`config.mk`:
```
export PLATFORM = asap7
export DESIGN_NAME = rho_rotate_engine
export DESIGN_NICKNAME = d
export VERILOG_FILES = /design/src/rtl/rho_rotate_engine.sv
export SDC_FILE = /design/constraint.sdc
export NUM_CORES = 2
export LEC_CHECK = 0
export BUFFER_PORTS_ARGS = -buffer_cell BUFx2_ASAP7_75t_R
export CELL_PAD_IN_SITES_DETAIL_PLACEMENT = 1
export CELL_PAD_IN_SITES_GLOBAL_PLACEMENT = 1
export CORE_UTILIZATION = 40
export CORNER = BC
export CTS_CLUSTER_DIAMETER = 25
export DETAILED_ROUTE_END_ITERATION = 10
export PLACE_DENSITY = 0.63
export SETUP_SLACK_MARGIN = 10.0
export SYNTH_ARGS = -nofsm -noshare
export SYNTH_HDL_FRONTEND = slang
export SYNTH_SLANG_ARGS = --single-unit
```
`constraint.sdc`:
```
# times in ps, capacitances in fF
create_clock -name clk -period 630 [get_ports clk]
set_input_delay 126 -clock clk [delete_from_list [all_inputs] [get_ports clk]]
set_output_delay 126 -clock clk [all_outputs]
set_load 1 [all_outputs]
```
`src/rtl/rho_rotate_engine.sv`:
```
// rho_rotate_engine
//   Buffers one state delivered as DEPTH slices of 25 lane bits, then streams
//   the lane-rotated state back out slice by slice (Keccak-style rho step).
//   Forward mode rotates each lane left by its rho offset; inverse mode
//   rotates right. Offsets are reduced mod DEPTH by ADDR_W-bit truncation.
//
// Ports
//   clk, rst              rising-edge clock, synchronous active-high reset
//   start, inverse        begin a new state (IDLE only), mode captured at start
//   in_valid/in_ready     input slice handshake, in_slice = slice z (bit i = lane x+5y)
//   out_valid/out_ready   output slice handshake, out_slice at index out_addr
//   busy                  high while loading or emitting
//   done                  one-cycle pulse after the last output handshake
module rho_rotate_engine #(
   parameter int unsigned DEPTH  = 64,
   parameter int unsigned ADDR_W = 6,
   parameter int unsigned LANES  = 25
) (
   input  logic              clk,
   input  logic              rst,
   input  logic              start,
   input  logic              inverse,
   input  logic              in_valid,
   output logic              in_ready,
   input  logic [LANES-1:0]  in_slice,
   output logic              out_valid,
   input  logic              out_ready,
   output logic [LANES-1:0]  out_slice,
   output logic [ADDR_W-1:0] out_addr,
   output logic              busy,
   output logic              done
);

   localparam int unsigned ROT [25] = '{ 0,  1, 62, 28, 27,
                                        36, 44,  6, 55, 20,
                                         3, 10, 43, 25, 39,
                                        41, 45, 15, 21,  8,
                                        18,  2, 61, 56, 14};

   typedef enum logic [1:0] {IDLE, LOAD, EMIT, DONE} state_e;

   state_e            state_q;
   logic [ADDR_W-1:0] cnt_q;
   logic              m_q;
   logic              in_ready_q;
   logic              out_valid_q;
   logic              busy_q;
   logic              done_q;
   logic [LANES-1:0]  buf_q [DEPTH];
   logic [LANES-1:0]  out_slice_d;
   logic [ADDR_W-1:0] src_d;
   logic              cnt_last;

   assign cnt_last = (cnt_q == ADDR_W'(DEPTH - 1));

   // Control FSM; handshake/status outputs are registered alongside the state.
   always_ff @(posedge clk) begin
      if (rst) begin
         state_q     <= IDLE;
         cnt_q       <= '0;
         m_q         <= 1'b0;
         in_ready_q  <= 1'b0;
         out_valid_q <= 1'b0;
         busy_q      <= 1'b0;
         done_q      <= 1'b0;
      end else begin
         case (state_q)
            IDLE: begin
               if (start) begin
                  m_q        <= inverse;
                  cnt_q      <= '0;
                  state_q    <= LOAD;
                  in_ready_q <= 1'b1;
                  busy_q     <= 1'b1;
               end
            end
            LOAD: begin
               if (in_valid) begin
                  // Counter wraps to 0 on the last slice by truncation.
                  cnt_q <= cnt_q + 1'b1;
                  if (cnt_last) begin
                     state_q     <= EMIT;
                     in_ready_q  <= 1'b0;
                     out_valid_q <= 1'b1;
                  end
               end
            end
            EMIT: begin
               if (out_ready) begin
                  cnt_q <= cnt_q + 1'b1;
                  if (cnt_last) begin
                     state_q     <= DONE;
                     out_valid_q <= 1'b0;
                     busy_q      <= 1'b0;
                     done_q      <= 1'b1;
                  end
               end
            end
            DONE: begin
               done_q  <= 1'b0;
               state_q <= IDLE;
            end
            default: state_q <= IDLE;
         endcase
      end
   end

   // Slice storage is deliberately not reset; a new start always refills it.
   always_ff @(posedge clk) begin
      if (!rst && in_ready_q && in_valid) begin
         buf_q[cnt_q] <= in_slice;
      end
   end

   // Gather: output lane i at slice z reads stored slice z -/+ r[i] mod DEPTH.
   always_comb begin
      out_slice_d = '0;
      src_d       = '0;
      for (int unsigned i = 0; i < LANES; i++) begin
         src_d          = m_q ? (cnt_q + ADDR_W'(ROT[i])) : (cnt_q - ADDR_W'(ROT[i]));
         out_slice_d[i] = buf_q[src_d][i];
      end
      if (!out_valid_q) begin
         out_slice_d = '0;
      end
   end

   assign in_ready  = in_ready_q;
   assign out_valid = out_valid_q;
   assign out_slice = out_slice_d;
   assign out_addr  = cnt_q;
   assign busy      = busy_q;
   assign done      = done_q;

endmodule
```
`asap7_excerpts/config.mk`:
```
# Excerpt of asap7/config.mk
# A value set with ?= is a default, which the design's own settings replace.
export DONT_USE_CELLS          = *x1p*_ASAP7* *xp*_ASAP7*
export DONT_USE_CELLS          += SDF* ICG*
export IO_PLACER_H             ?= M4
export IO_PLACER_V             ?= M5
export MIN_ROUTING_LAYER       ?= M2
export MIN_CLK_ROUTING_LAYER   ?= M4
export MAX_ROUTING_LAYER       ?= M7
```
`asap7_excerpts/tech.lef`:
```
# Excerpt of asap7/lef/asap7_tech_1x_201209.lef
LAYER M2
  TYPE ROUTING ;
  DIRECTION HORIZONTAL ;
  WIDTH 0.018 ;
  PITCH 0.045 0.036 ;
END M2
LAYER M3
  TYPE ROUTING ;
  DIRECTION VERTICAL ;
  PITCH 0.036 ;
  WIDTH 0.018 ;
END M3
LAYER M4
  TYPE ROUTING ;
  DIRECTION HORIZONTAL ;
  PITCH 0.048 ;
  WIDTH 0.024 ;
END M4
LAYER M5
  TYPE ROUTING ;
  DIRECTION VERTICAL ;
  PITCH 0.048 ;
  WIDTH 0.024 ;
END M5
LAYER M6
  TYPE ROUTING ;
  DIRECTION HORIZONTAL ;
  PITCH 0.064 ;
  WIDTH 0.032 ;
END M6
LAYER M7
  TYPE ROUTING ;
  DIRECTION VERTICAL ;
  PITCH 0.064 ;
  WIDTH 0.032 ;
  TYPE ROUTING ;
  DIRECTION VERTICAL ;
END M7
# Excerpt of asap7/lef/asap7sc7p5t_28_R_1x_220121a.lef
SITE asap7sc7p5t
  CLASS CORE ;
  SIZE 0.054 BY 0.270 ;
END asap7sc7p5t
```
`asap7_excerpts/setRC.tcl`:
```
# Excerpt of asap7/setRC.tcl
# Resistance in kohm and capacitance in fF, per um of wire. Final timing uses extracted values instead.
set_layer_rc -layer M2 -resistance 4.62311E-02 -capacitance 1.84542E-01
set_layer_rc -layer M3 -resistance 3.63251E-02 -capacitance 1.53955E-01
set_layer_rc -layer M4 -resistance 2.03083E-02 -capacitance 1.89434E-01
set_layer_rc -layer M5 -resistance 1.93005E-02 -capacitance 1.71593E-01
set_layer_rc -layer M6 -resistance 1.18619E-02 -capacitance 1.76146E-01
set_layer_rc -layer M7 -resistance 1.25311E-02 -capacitance 1.47030E-01
set_wire_rc -signal -resistance 3.23151E-02 -capacitance 1.73323E-01
set_wire_rc -clock -resistance 5.13971E-02 -capacitance 1.44549E-01
```
`asap7_excerpts/cells.lib`:
```
/* Excerpt of the cell library that the flow read, with its values unchanged. Cells: for some kinds
   of gate, the type with the most total area after synthesis. It also covers part of the worst
   setup path after synthesis. Delay tables are given for some arcs of that path, cut to the rows
   and columns near its slews and loads. Of an arc's conditions, only those that set its delay on
   the path are kept. All files have the units and conditions of the first. Other cells, attributes
   and tables are omitted. */
/* asap7/lib/NLDM/asap7sc7p5t_AO_RVT_FF_nldm_211120.lib.gz */
library (asap7sc7p5t_AO_RVT_FF_nldm_211120) {
  delay_model : table_lookup;
  capacitive_load_unit (1,ff);
  leakage_power_unit : "1pW";
  time_unit : "1ps";
  voltage_unit : "1V";
  input_threshold_pct_fall : 50;
  input_threshold_pct_rise : 50;
  nom_temperature : 0;
  nom_voltage : 0.77;
  output_threshold_pct_fall : 50;
  output_threshold_pct_rise : 50;
  slew_lower_threshold_pct_fall : 10;
  slew_lower_threshold_pct_rise : 10;
  slew_upper_threshold_pct_fall : 90;
  slew_upper_threshold_pct_rise : 90;
  operating_conditions (PVT_0P77V_0C) {
    process : 1;
    temperature : 0;
    voltage : 0.77;
  }
  lu_table_template (delay_template_7x7_x1) {
    variable_1 : input_net_transition;
    variable_2 : total_output_net_capacitance;
  }
  cell (AO21x1_ASAP7_75t_R) {
    area : 0.08748;
    leakage_power () {
      value : 82.0151;
    }
    pin (Y) {
      direction : output;
      function : "(A1 * A2) + (B)";
    }
    pin (A1) {
      direction : input;
      capacitance : 0.620008;
    }
    pin (A2) {
      direction : input;
      capacitance : 0.634173;
    }
    pin (B) {
      direction : input;
      capacitance : 0.634463;
    }
  }
  cell (AOI211x1_ASAP7_75t_R) {
    area : 0.17496;
    pin (Y) {
      direction : output;
      function : "(!A1 * !B * !C) + (!A2 * !B * !C)";
      timing () {
        related_pin : "A2";
        timing_sense : negative_unate;
        timing_type : combinational;
        cell_fall (delay_template_7x7_x1) {
          index_1 ("5, 10, 20, 40");
          index_2 ("0.72, 1.44");
          values ( \
            "11.5848, 14.623", \
            "12.9055, 16.0339", \
            "15.9487, 18.989", \
            "20.3911, 24.2984" \
          );
        }
      }
    }
    pin (A1) {
      direction : input;
      capacitance : 0.91577;
    }
    pin (A2) {
      direction : input;
      capacitance : 0.997;
    }
    pin (B) {
      direction : input;
      capacitance : 0.975073;
    }
    pin (C) {
      direction : input;
      capacitance : 1.05968;
    }
  }
}
/* asap7/lib/NLDM/asap7sc7p5t_INVBUF_RVT_FF_nldm_220122.lib.gz */
library (asap7sc7p5t_INVBUF_RVT_FF_nldm_211120) {
  lu_table_template (delay_template_7x7_x1) {
    variable_1 : input_net_transition;
    variable_2 : total_output_net_capacitance;
  }
  cell (BUFx3_ASAP7_75t_R) {
    area : 0.08748;
    pin (Y) {
      direction : output;
      function : "A";
      timing () {
        related_pin : "A";
        timing_sense : positive_unate;
        timing_type : combinational;
        cell_fall (delay_template_7x7_x1) {
          index_1 ("5, 10, 20, 40");
          index_2 ("2.88, 5.76, 11.52");
          values ( \
            "13.7857, 16.5021, 21.2998", \
            "15.4008, 18.1104, 22.91", \
            "18.4813, 21.196, 26.0084", \
            "23.1935, 26.0286, 30.9357" \
          );
        }
      }
    }
    pin (A) {
      direction : input;
      capacitance : 0.693513;
    }
  }
}
/* asap7/lib/NLDM/asap7sc7p5t_OA_RVT_FF_nldm_211120.lib.gz */
library (asap7sc7p5t_OA_RVT_FF_nldm_211120) {
  lu_table_template (delay_template_7x7_x1) {
    variable_1 : input_net_transition;
    variable_2 : total_output_net_capacitance;
  }
  cell (OA211x2_ASAP7_75t_R) {
    area : 0.11664;
    leakage_power () {
      value : 109.87;
    }
    pin (Y) {
      direction : output;
      function : "(A1 * B * C) + (A2 * B * C)";
      timing () {
        related_pin : "C";
        timing_sense : positive_unate;
        timing_type : combinational;
        when : "(A1 * A2 * B)";
        cell_fall (delay_template_7x7_x1) {
          index_1 ("5, 10");
          index_2 ("1.44, 2.88");
          values ( \
            "27.1437, 30.0481", \
            "28.6706, 31.5883" \
          );
        }
      }
    }
    pin (A1) {
      direction : input;
      capacitance : 0.541166;
    }
    pin (A2) {
      direction : input;
      capacitance : 0.570419;
    }
    pin (B) {
      direction : input;
      capacitance : 0.437017;
    }
    pin (C) {
      direction : input;
      capacitance : 0.447261;
    }
  }
}
/* asap7/lib/NLDM/asap7sc7p5t_SIMPLE_RVT_FF_nldm_211120.lib.gz */
library (asap7sc7p5t_SIMPLE_RVT_FF_nldm_250407) {
  lu_table_template (delay_template_7x7) {
    variable_1 : input_net_transition;
    variable_2 : total_output_net_capacitance;
  }
  cell (FAx1_ASAP7_75t_R) {
    area : 0.20412;
    pin (CON) {
      direction : output;
      function : "(!A * !B) + (!A * !CI) + (!B * !CI)";
      timing () {
        related_pin : "A";
        timing_sense : negative_unate;
        timing_type : combinational;
        when : "(B * !CI)";
        cell_rise (delay_template_7x7) {
          index_1 ("10, 20");
          index_2 ("1.44, 2.88, 5.76");
          values ( \
            "19.193, 26.6919, 41.5799", \
            "21.6702, 29.188, 44.1122" \
          );
        }
      }
    }
    pin (SN) {
      direction : output;
      function : "(A * B * !CI) + (A * !B * CI) + (!A * B * CI) + (!A * !B * !CI)";
    }
    pin (A) {
      direction : input;
      capacitance : 2.04328;
    }
    pin (B) {
      direction : input;
      capacitance : 2.24198;
    }
    pin (CI) {
      direction : input;
      capacitance : 1.65129;
    }
  }
  cell (NOR2x1_ASAP7_75t_R) {
    area : 0.08748;
    cell_leakage_power : 45.8729;
    leakage_power () {
      value : 45.8729;
    }
    pin (Y) {
      direction : output;
      function : "(!A * !B)";
    }
    pin (A) {
      direction : input;
      capacitance : 1.08944;
    }
    pin (B) {
      direction : input;
      capacitance : 1.10419;
    }
  }
  cell (OR3x1_ASAP7_75t_R) {
    area : 0.08748;
    pin (Y) {
      direction : output;
      function : "(A) + (B) + (C)";
      timing () {
        related_pin : "B";
        timing_sense : positive_unate;
        timing_type : combinational;
        cell_fall (delay_template_7x7) {
          index_1 ("5, 10");
          index_2 ("0.72, 1.44");
          values ( \
            "19.2169, 21.7814", \
            "20.2748, 22.8326" \
          );
        }
      }
    }
    pin (A) {
      direction : input;
      capacitance : 0.653695;
    }
    pin (B) {
      direction : input;
      capacitance : 0.613187;
    }
    pin (C) {
      direction : input;
      capacitance : 0.646268;
    }
  }
}
/* asap7/lib/NLDM/asap7sc7p5t_SEQ_RVT_FF_nldm_220123.lib */
library (asap7sc7p5t_SEQ_RVT_FF_nldm_220123) {
  lu_table_template (delay_template_7x7) {
    variable_1 : input_net_transition;
    variable_2 : total_output_net_capacitance;
  }
  cell (DFFHQNx1_ASAP7_75t_R) {
    area : 0.2916;
    leakage_power () {
      value : 150.698;
    }
    pin (QN) {
      direction : output;
      function : "IQN";
      timing () {
        related_pin : "CLK";
        timing_sense : non_unate;
        timing_type : rising_edge;
        cell_rise (delay_template_7x7) {
          index_1 ("5, 10, 20");
          index_2 ("0.72, 1.44");
          values ( \
            "33.7549, 37.0862", \
            "35.3278, 38.6193", \
            "37.8917, 41.225" \
          );
        }
      }
    }
    pin (CLK) {
      direction : input;
      capacitance : 0.52201;
    }
    pin (D) {
      direction : input;
      capacitance : 0.62135;
    }
    ff (IQN,IQNN) {
      clocked_on : "CLK";
      next_state : "!D";
    }
  }
}
```
### Use of the excerpt's cells after synthesis

Instances and area
* DFFHQNx1: count 1619, area 472.100 um^2
* AO21x1: count 1876, area 164.112 um^2
* NOR2x1: count 1646, area 143.992 um^2
* OA211x2: count 593, area 69.168 um^2
* OR3x1: count 244, area 21.345 um^2
* BUFx3: count 143, area 12.510 um^2
* AOI211x1: count 17, area 2.974 um^2
* FAx1: count 8, area 1.633 um^2
* types not in the excerpt (38): count 2605, area 219.837 um^2
* all cells: count 8751, area 1107.672 um^2

### Worst setup path after synthesis, arc by arc

Ideal clock, no wire load.

* kind: flip-flop to output port
* launch clock arrival: 0.0 ps

Arc by arc
* DFFHQNx1: timing arc CLK -> QN, edges rise -> rise, input slew 0.0 ps, fanout 1, load 1.33 fF, arc delay 35.1 ps
* BUFx6f: timing arc A -> Y, edges rise -> rise, input slew 16.7 ps, fanout 8, load 10.42 fF, arc delay 18.5 ps
* INVx3: timing arc A -> Y, edges rise -> fall, input slew 14.0 ps, fanout 5, load 5.21 fF, arc delay 9.5 ps
* BUFx3: timing arc A -> Y, edges fall -> fall, input slew 11.9 ps, fanout 10, load 5.06 fF, arc delay 18.0 ps
* BUFx2: timing arc A -> Y, edges fall -> fall, input slew 11.7 ps, fanout 10, load 4.53 fF, arc delay 19.9 ps
* BUFx2: timing arc A -> Y, edges fall -> fall, input slew 14.4 ps, fanout 10, load 5.53 fF, arc delay 22.1 ps
* BUFx3: timing arc A -> Y, edges fall -> fall, input slew 16.8 ps, fanout 12, load 9.95 fF, arc delay 23.7 ps
* FAx1: timing arc A -> CON, edges fall -> rise, input slew 19.6 ps, fanout 6, load 4.62 fF, arc delay 38.1 ps
* FAx1: timing arc CON -> SN, edges rise -> fall, input slew 74.1 ps, fanout 1, load 1.33 fF, arc delay 21.1 ps
* BUFx6f: timing arc A -> Y, edges fall -> fall, input slew 36.8 ps, fanout 6, load 5.19 fF, arc delay 21.5 ps
* BUFx3: timing arc A -> Y, edges fall -> fall, input slew 8.9 ps, fanout 10, load 6.75 fF, arc delay 18.6 ps
* BUFx4f: timing arc A -> Y, edges fall -> fall, input slew 14.3 ps, fanout 10, load 9.02 fF, arc delay 20.1 ps
* BUFx2: timing arc A -> Y, edges fall -> fall, input slew 14.6 ps, fanout 10, load 5.70 fF, arc delay 22.4 ps
* OA211x2: timing arc A2 -> Y, edges fall -> fall, input slew 17.2 ps, fanout 1, load 0.61 fF, arc delay 24.2 ps
* OR3x1: timing arc B -> Y, edges fall -> fall, input slew 9.2 ps, fanout 1, load 0.44 fF, arc delay 19.1 ps
* OA211x2: timing arc C -> Y, edges fall -> fall, input slew 7.2 ps, fanout 1, load 1.24 fF, arc delay 27.4 ps
* AOI21x1: timing arc B -> Y, edges fall -> rise, input slew 10.8 ps, fanout 1, load 0.98 fF, arc delay 9.9 ps
* AOI211x1: timing arc A2 -> Y, edges rise -> fall, input slew 12.3 ps, fanout 1, load 0.62 fF, arc delay 13.2 ps
* OA21x2: timing arc A1 -> Y, edges fall -> fall, input slew 16.7 ps, fanout 1, load 1.00 fF, arc delay 18.8 ps

* arrival time: 401.2 ps
* data required time: 504.0 ps
* slack: 102.8 ps

==> key figures <==
Power
  • Sw power: 1.993 mW
  • Comb pwr share: 9.7%
  • Sw frac: 22.91%
  • Power share of the clock group: 44.8%
  • LEAKAGE: 784.4 nW
  • Flop pwr share: 45.5%
  • Power Total: 8.701 mW
  • Maximum VDD drop: 3.981 mV
  • Power Density: 7625 nW/um2
  • Pint: 6.707 mW

Routing
  • Final antenna-violating net count: 0
  • Via-to-Cell Ratio: 8.764
  • Post-route DRC: 0
  • Routed WL per cell: 3.773 um
  • Final WL: 33.64 mm
  • M4 wire length: 2.985 mm
  • DR pass1 iterations: 5
  • Routed M3 length: 16.51 mm
  • First DRT Iteration DRCs: 1690
  • DR vias: 78150
  • Wl on M2: 13.60 mm

CTS
  • Sink Count: 1619
  • Clock transition at the registers of the reported paths: 16 ps
  • H-tree Lvls: 3
  • Root buf cell: BUFx16f
  • CTS buffer count: 88
  • CTS Hold Bufs: 0
  • Worst skew pair latency: 87 ps
  • CTS tree: built
  • CTS Buffer Depth: 3

Critical path
  • Critical path destination: out_slice[11]
  • Crit-path max cell delay: 57 ps
  • Slowest cell on crit path: AND2x4
  • Reg2reg end: buf_q[55][6]
  • Crit. End Element: output port
  • Worst Setup SP: out_addr[1]
  • Reg-to-Reg Start: out_addr[0]
  • Worst Path Required: 504 ps
  • R2r setup slk: 141 ps
  • Cells along the critical path: BUFx8 > BUFx10 > AND2x4 > AO21x1 > OA222x2 > OA211x2 > AOI21x1 > OR3x1 > AND4x1 > BUFx2
  • Setup CP Type: flop to output port
  • Max FO, Critical Path: 119
  • Reg2Reg Depth: 8
  • Startpoint Class: flop
  • CP arrival: 530 ps

Yosys
  • Synthesized area per cell: 0.1266 um2
  • Ys async rst share: 0%
  • Register area share after synthesis: 42.62%
  • Cell count after synthesis: 8751
  • Post-synth cell types: 46
  • Leading register cell type out of synthesis: DFFHQNx1
  • Post-Synthesis Net Count: 8790
  • Ys Warns: 1
  • Post-synthesis register bit count: 1619
  • Cell Area, Synth: 1108 um2

Global route
  • Number of global-route vias before repair: 68470
  • GR Util All Layers: 13.01%
  • Gr ovfl total: 0
  • Largest net degree at the start of global routing: 120
  • First-pass GRT wire length: 46.42 mm

Die
  • Die area: 2984 um2
  • Io pins: 66
  • DIE WIDTH: 54.62 um
  • Die height: 54.62 um
  • Core Area: 2755 um2
  • Initial Utilization: 40.21%
  • # rows: 194

Placement
  • Placer Congestion: 0.5696
  • Placed Area: 1082 um2
  • Place WS: 80.88 ps
  • Dpl hpwl: 19.67 mm
  • PortBufs: 65

Layout
  • Share of layout cells above drive strength 1: 19.64%
  • Multi-input gate area: 548.8 um2
  • Area Growth Syn to Fin: 3.022%
  • Post-layout net count: 8298
  • # fillers: 16040
  • Diodes inserted: 0
  • Reg area: 472.2 um2
  • Final Instance Area: 1141 um2

Worst hold path
  • Hold Crit Class: flop to flop

STA
  • Max-slew headroom: -4.557%
  • Worst-case hold slack: 49.20 ps
  • Final Setup Violations: 4
  • Slew Limit Fails: 17
  • Sum of negative setup slack: -66.47 ps
  • Fin. Hold Viols: 0
  • Part of the cycle the worst path needs: 104.1%
  • Final worst slack: -25.88 ps
  • Setup skew after layout: 11.03 ps
  • Fin crit period: 655.9 ps
  • Maximum clock rate: 1525 MHz
  • Slew @ Worst Pin: 334.6 ps

Status
  • Status: finished, violations left
  • Failing checks: slew limit, setup timing

Run
  • Max cap viols: 0
==> cells in the mapped netlist (7+ instances only) <==
library cell | instances | area share [%]
AO21x1 | 1876 | 15
NOR2x1 | 1646 | 13
DFFHQNx1 | 1619 | 43
BUFx2 | 686 | 4.5
OA211x2 | 593 | 6.2
INVx1 | 512 | 2.0
NAND2x1 | 477 | 3.8
OR3x1 | 244 | 1.9
AND2x2 | 232 | 1.8
BUFx3 | 143 | 1.1
OR2x2 | 99 | 0.78
OA21x2 | 83 | 0.76
AND3x1 | 68 | 0.54
XNOR2x2 | 60 | 0.87
OAI21x1 | 54 | 0.57
OAI22x1 | 52 | 0.68
OA222x2 | 36 | 0.57
AND4x1 | 34 | 0.31
AO221x1 | 27 | 0.36
AOI21x1 | 27 | 0.28
OR4x1 | 22 | 0.20
OA22x2 | 21 | 0.28
OA33x2 | 18 | 0.24
AOI211x1 | 17 | 0.27
NOR2x2 | 17 | 0.22
AO22x1 | 13 | 0.15
BUFx6f | 12 | 0.16
FAx1 | 8 | 0.15
AO211x2 | 7 | 0.15
AO32x1 | 7 | 0.074
==> flip-flops by register name, indices dropped and copies added (netlist names), named ones only <==
register	cells
buf_q	1600
busy	1
done	1
in_ready	1
m_q	1
out_addr	6
out_valid	1
state_q	2
==> area by class of cell <==
class / instances / share of cell area (%)
repair buffers: 261 / 2.373
multi-input cells: 5769 / 48.09
clock inverters: 17 / 0.1827
repair inverters: 1 / 0.007666
inverters: 519 / 2.015
well taps: 584 / 1.492
clock buffers: 147 / 4.460
flip-flops and latches: 1619 / 41.38
==> how the worst min path moves through the flow <==
| stage | slack [ps] | from | cells after the start | to |
|---|---|---|---|---|
| 5_1_grt | 50 | buf_q[7][21] | 2 | buf_q[7][21] |
| 6_report | 49 | buf_q[60][6] | 2 | buf_q[60][6] |
| 2_1_floorplan | 47 | buf_q[63][21] | 2 | buf_q[63][21] |
| 4_1_cts | 45 | rst | 2 | busy |
| 3_3_place_gp | 48 | buf_q[56][7] | 2 | buf_q[56][7] |
| 3_5_place_dp | 48 | buf_q[60][6] | 2 | buf_q[60][6] |
==> metal layers <==
layer,vias up,GRT usage [%],share of wire [%]
M7,-,0,0.0089
M5,13,1.475,1.6
M2,45680,30.91,40
M6,5,0,0.012
M1,28190,-,-
M4,308,3.278,8.9
M3,3957,27.41,49
==> critical path: cells and delay by family, from the launching register on <==
kind / cells / cell delay, ps
AND/OR/NAND/NOR: 3 / 98
AO/OA/AOI/OAI: 4 / 77
buffers and inverters: 3 / 98
flip-flops: 1 / 55
==> kinds of logic (layout without fill, tap and decap cells) <==
logic type	Yosys count	count (layout)	share of synthesized area (%)
AOI/OAI and AO/OA	2839	2839	25.56
adders and majority gates	8	8	0.1474
and+or+nand+nor	2856	2856	22.81
buffers and inverters	1364	945	7.920
DFF	1619	1619	42.62
xor gates and xnor gates	65	66	0.9425
==> metrics by stage <==
| step | cells | util (%) |
|---|---|---|
| 3_5_place_dp | 8712 | 39.26 |
| 5_1_grt | 8917 | 41.42 |
| 2_1_floorplan | 8751 | - |
| 4_1_cts | 8890 | 41.26 |
| 3_3_place_gp | 8712 | 39.26 |
| 6_report | 8917 | 41.42 |
==> power groups by stage <==
stage / clock network, mW / registers (mW) / logic, mW
2_1_floorplan: 0 / 4.10 / 0.704
4_1_cts: 3.92 / 3.96 / 0.812
3_3_place_gp: 0 / 4.10 / 0.801
3_5_place_dp: 0 / 4.10 / 0.802
6_report: 3.90 / 3.96 / 0.843
5_1_grt: 4.03 / 3.96 / 0.869
==> cells in the final DEF (no fill, tap or decap), types with 17 or more instances in the layout <==
| cell | count |
|---|---|
| AND2x2 | 229 |
| AND3x1 | 60 |
| AND4x1 | 34 |
| AO21x1 | 1875 |
| AO221x1 | 27 |
| AOI211x1 | 17 |
| AOI21x1 | 27 |
| BUFx12 | 20 |
| BUFx2 | 77 |
| BUFx24 | 94 |
| BUFx3 | 128 |
| BUFx6f | 45 |
| DFFHQNx1 | 1614 |
| INVx1 | 511 |
| NAND2x1 | 475 |
| NOR2x1 | 1641 |
| NOR2x2 | 22 |
| OA211x2 | 593 |
| OA21x2 | 83 |
| OA222x2 | 36 |
| OA22x2 | 21 |
| OA33x2 | 18 |
| OAI21x1 | 54 |
| OAI22x1 | 52 |
| OR2x2 | 99 |
| OR3x1 | 244 |
| OR4x1 | 22 |
| XNOR2x2 | 60 |
==> repair_timing <==
item                                   4_1_cts  5_1_grt
gates resized for setup                     14       40
setup buffers                               13       20
cloned                                       1        6
setup endpoints to repair                   16       18
endpoints found under the hold margin        0        0
pin swaps                                    7       17
Note: power is estimated with default switching activity, not from simulation.
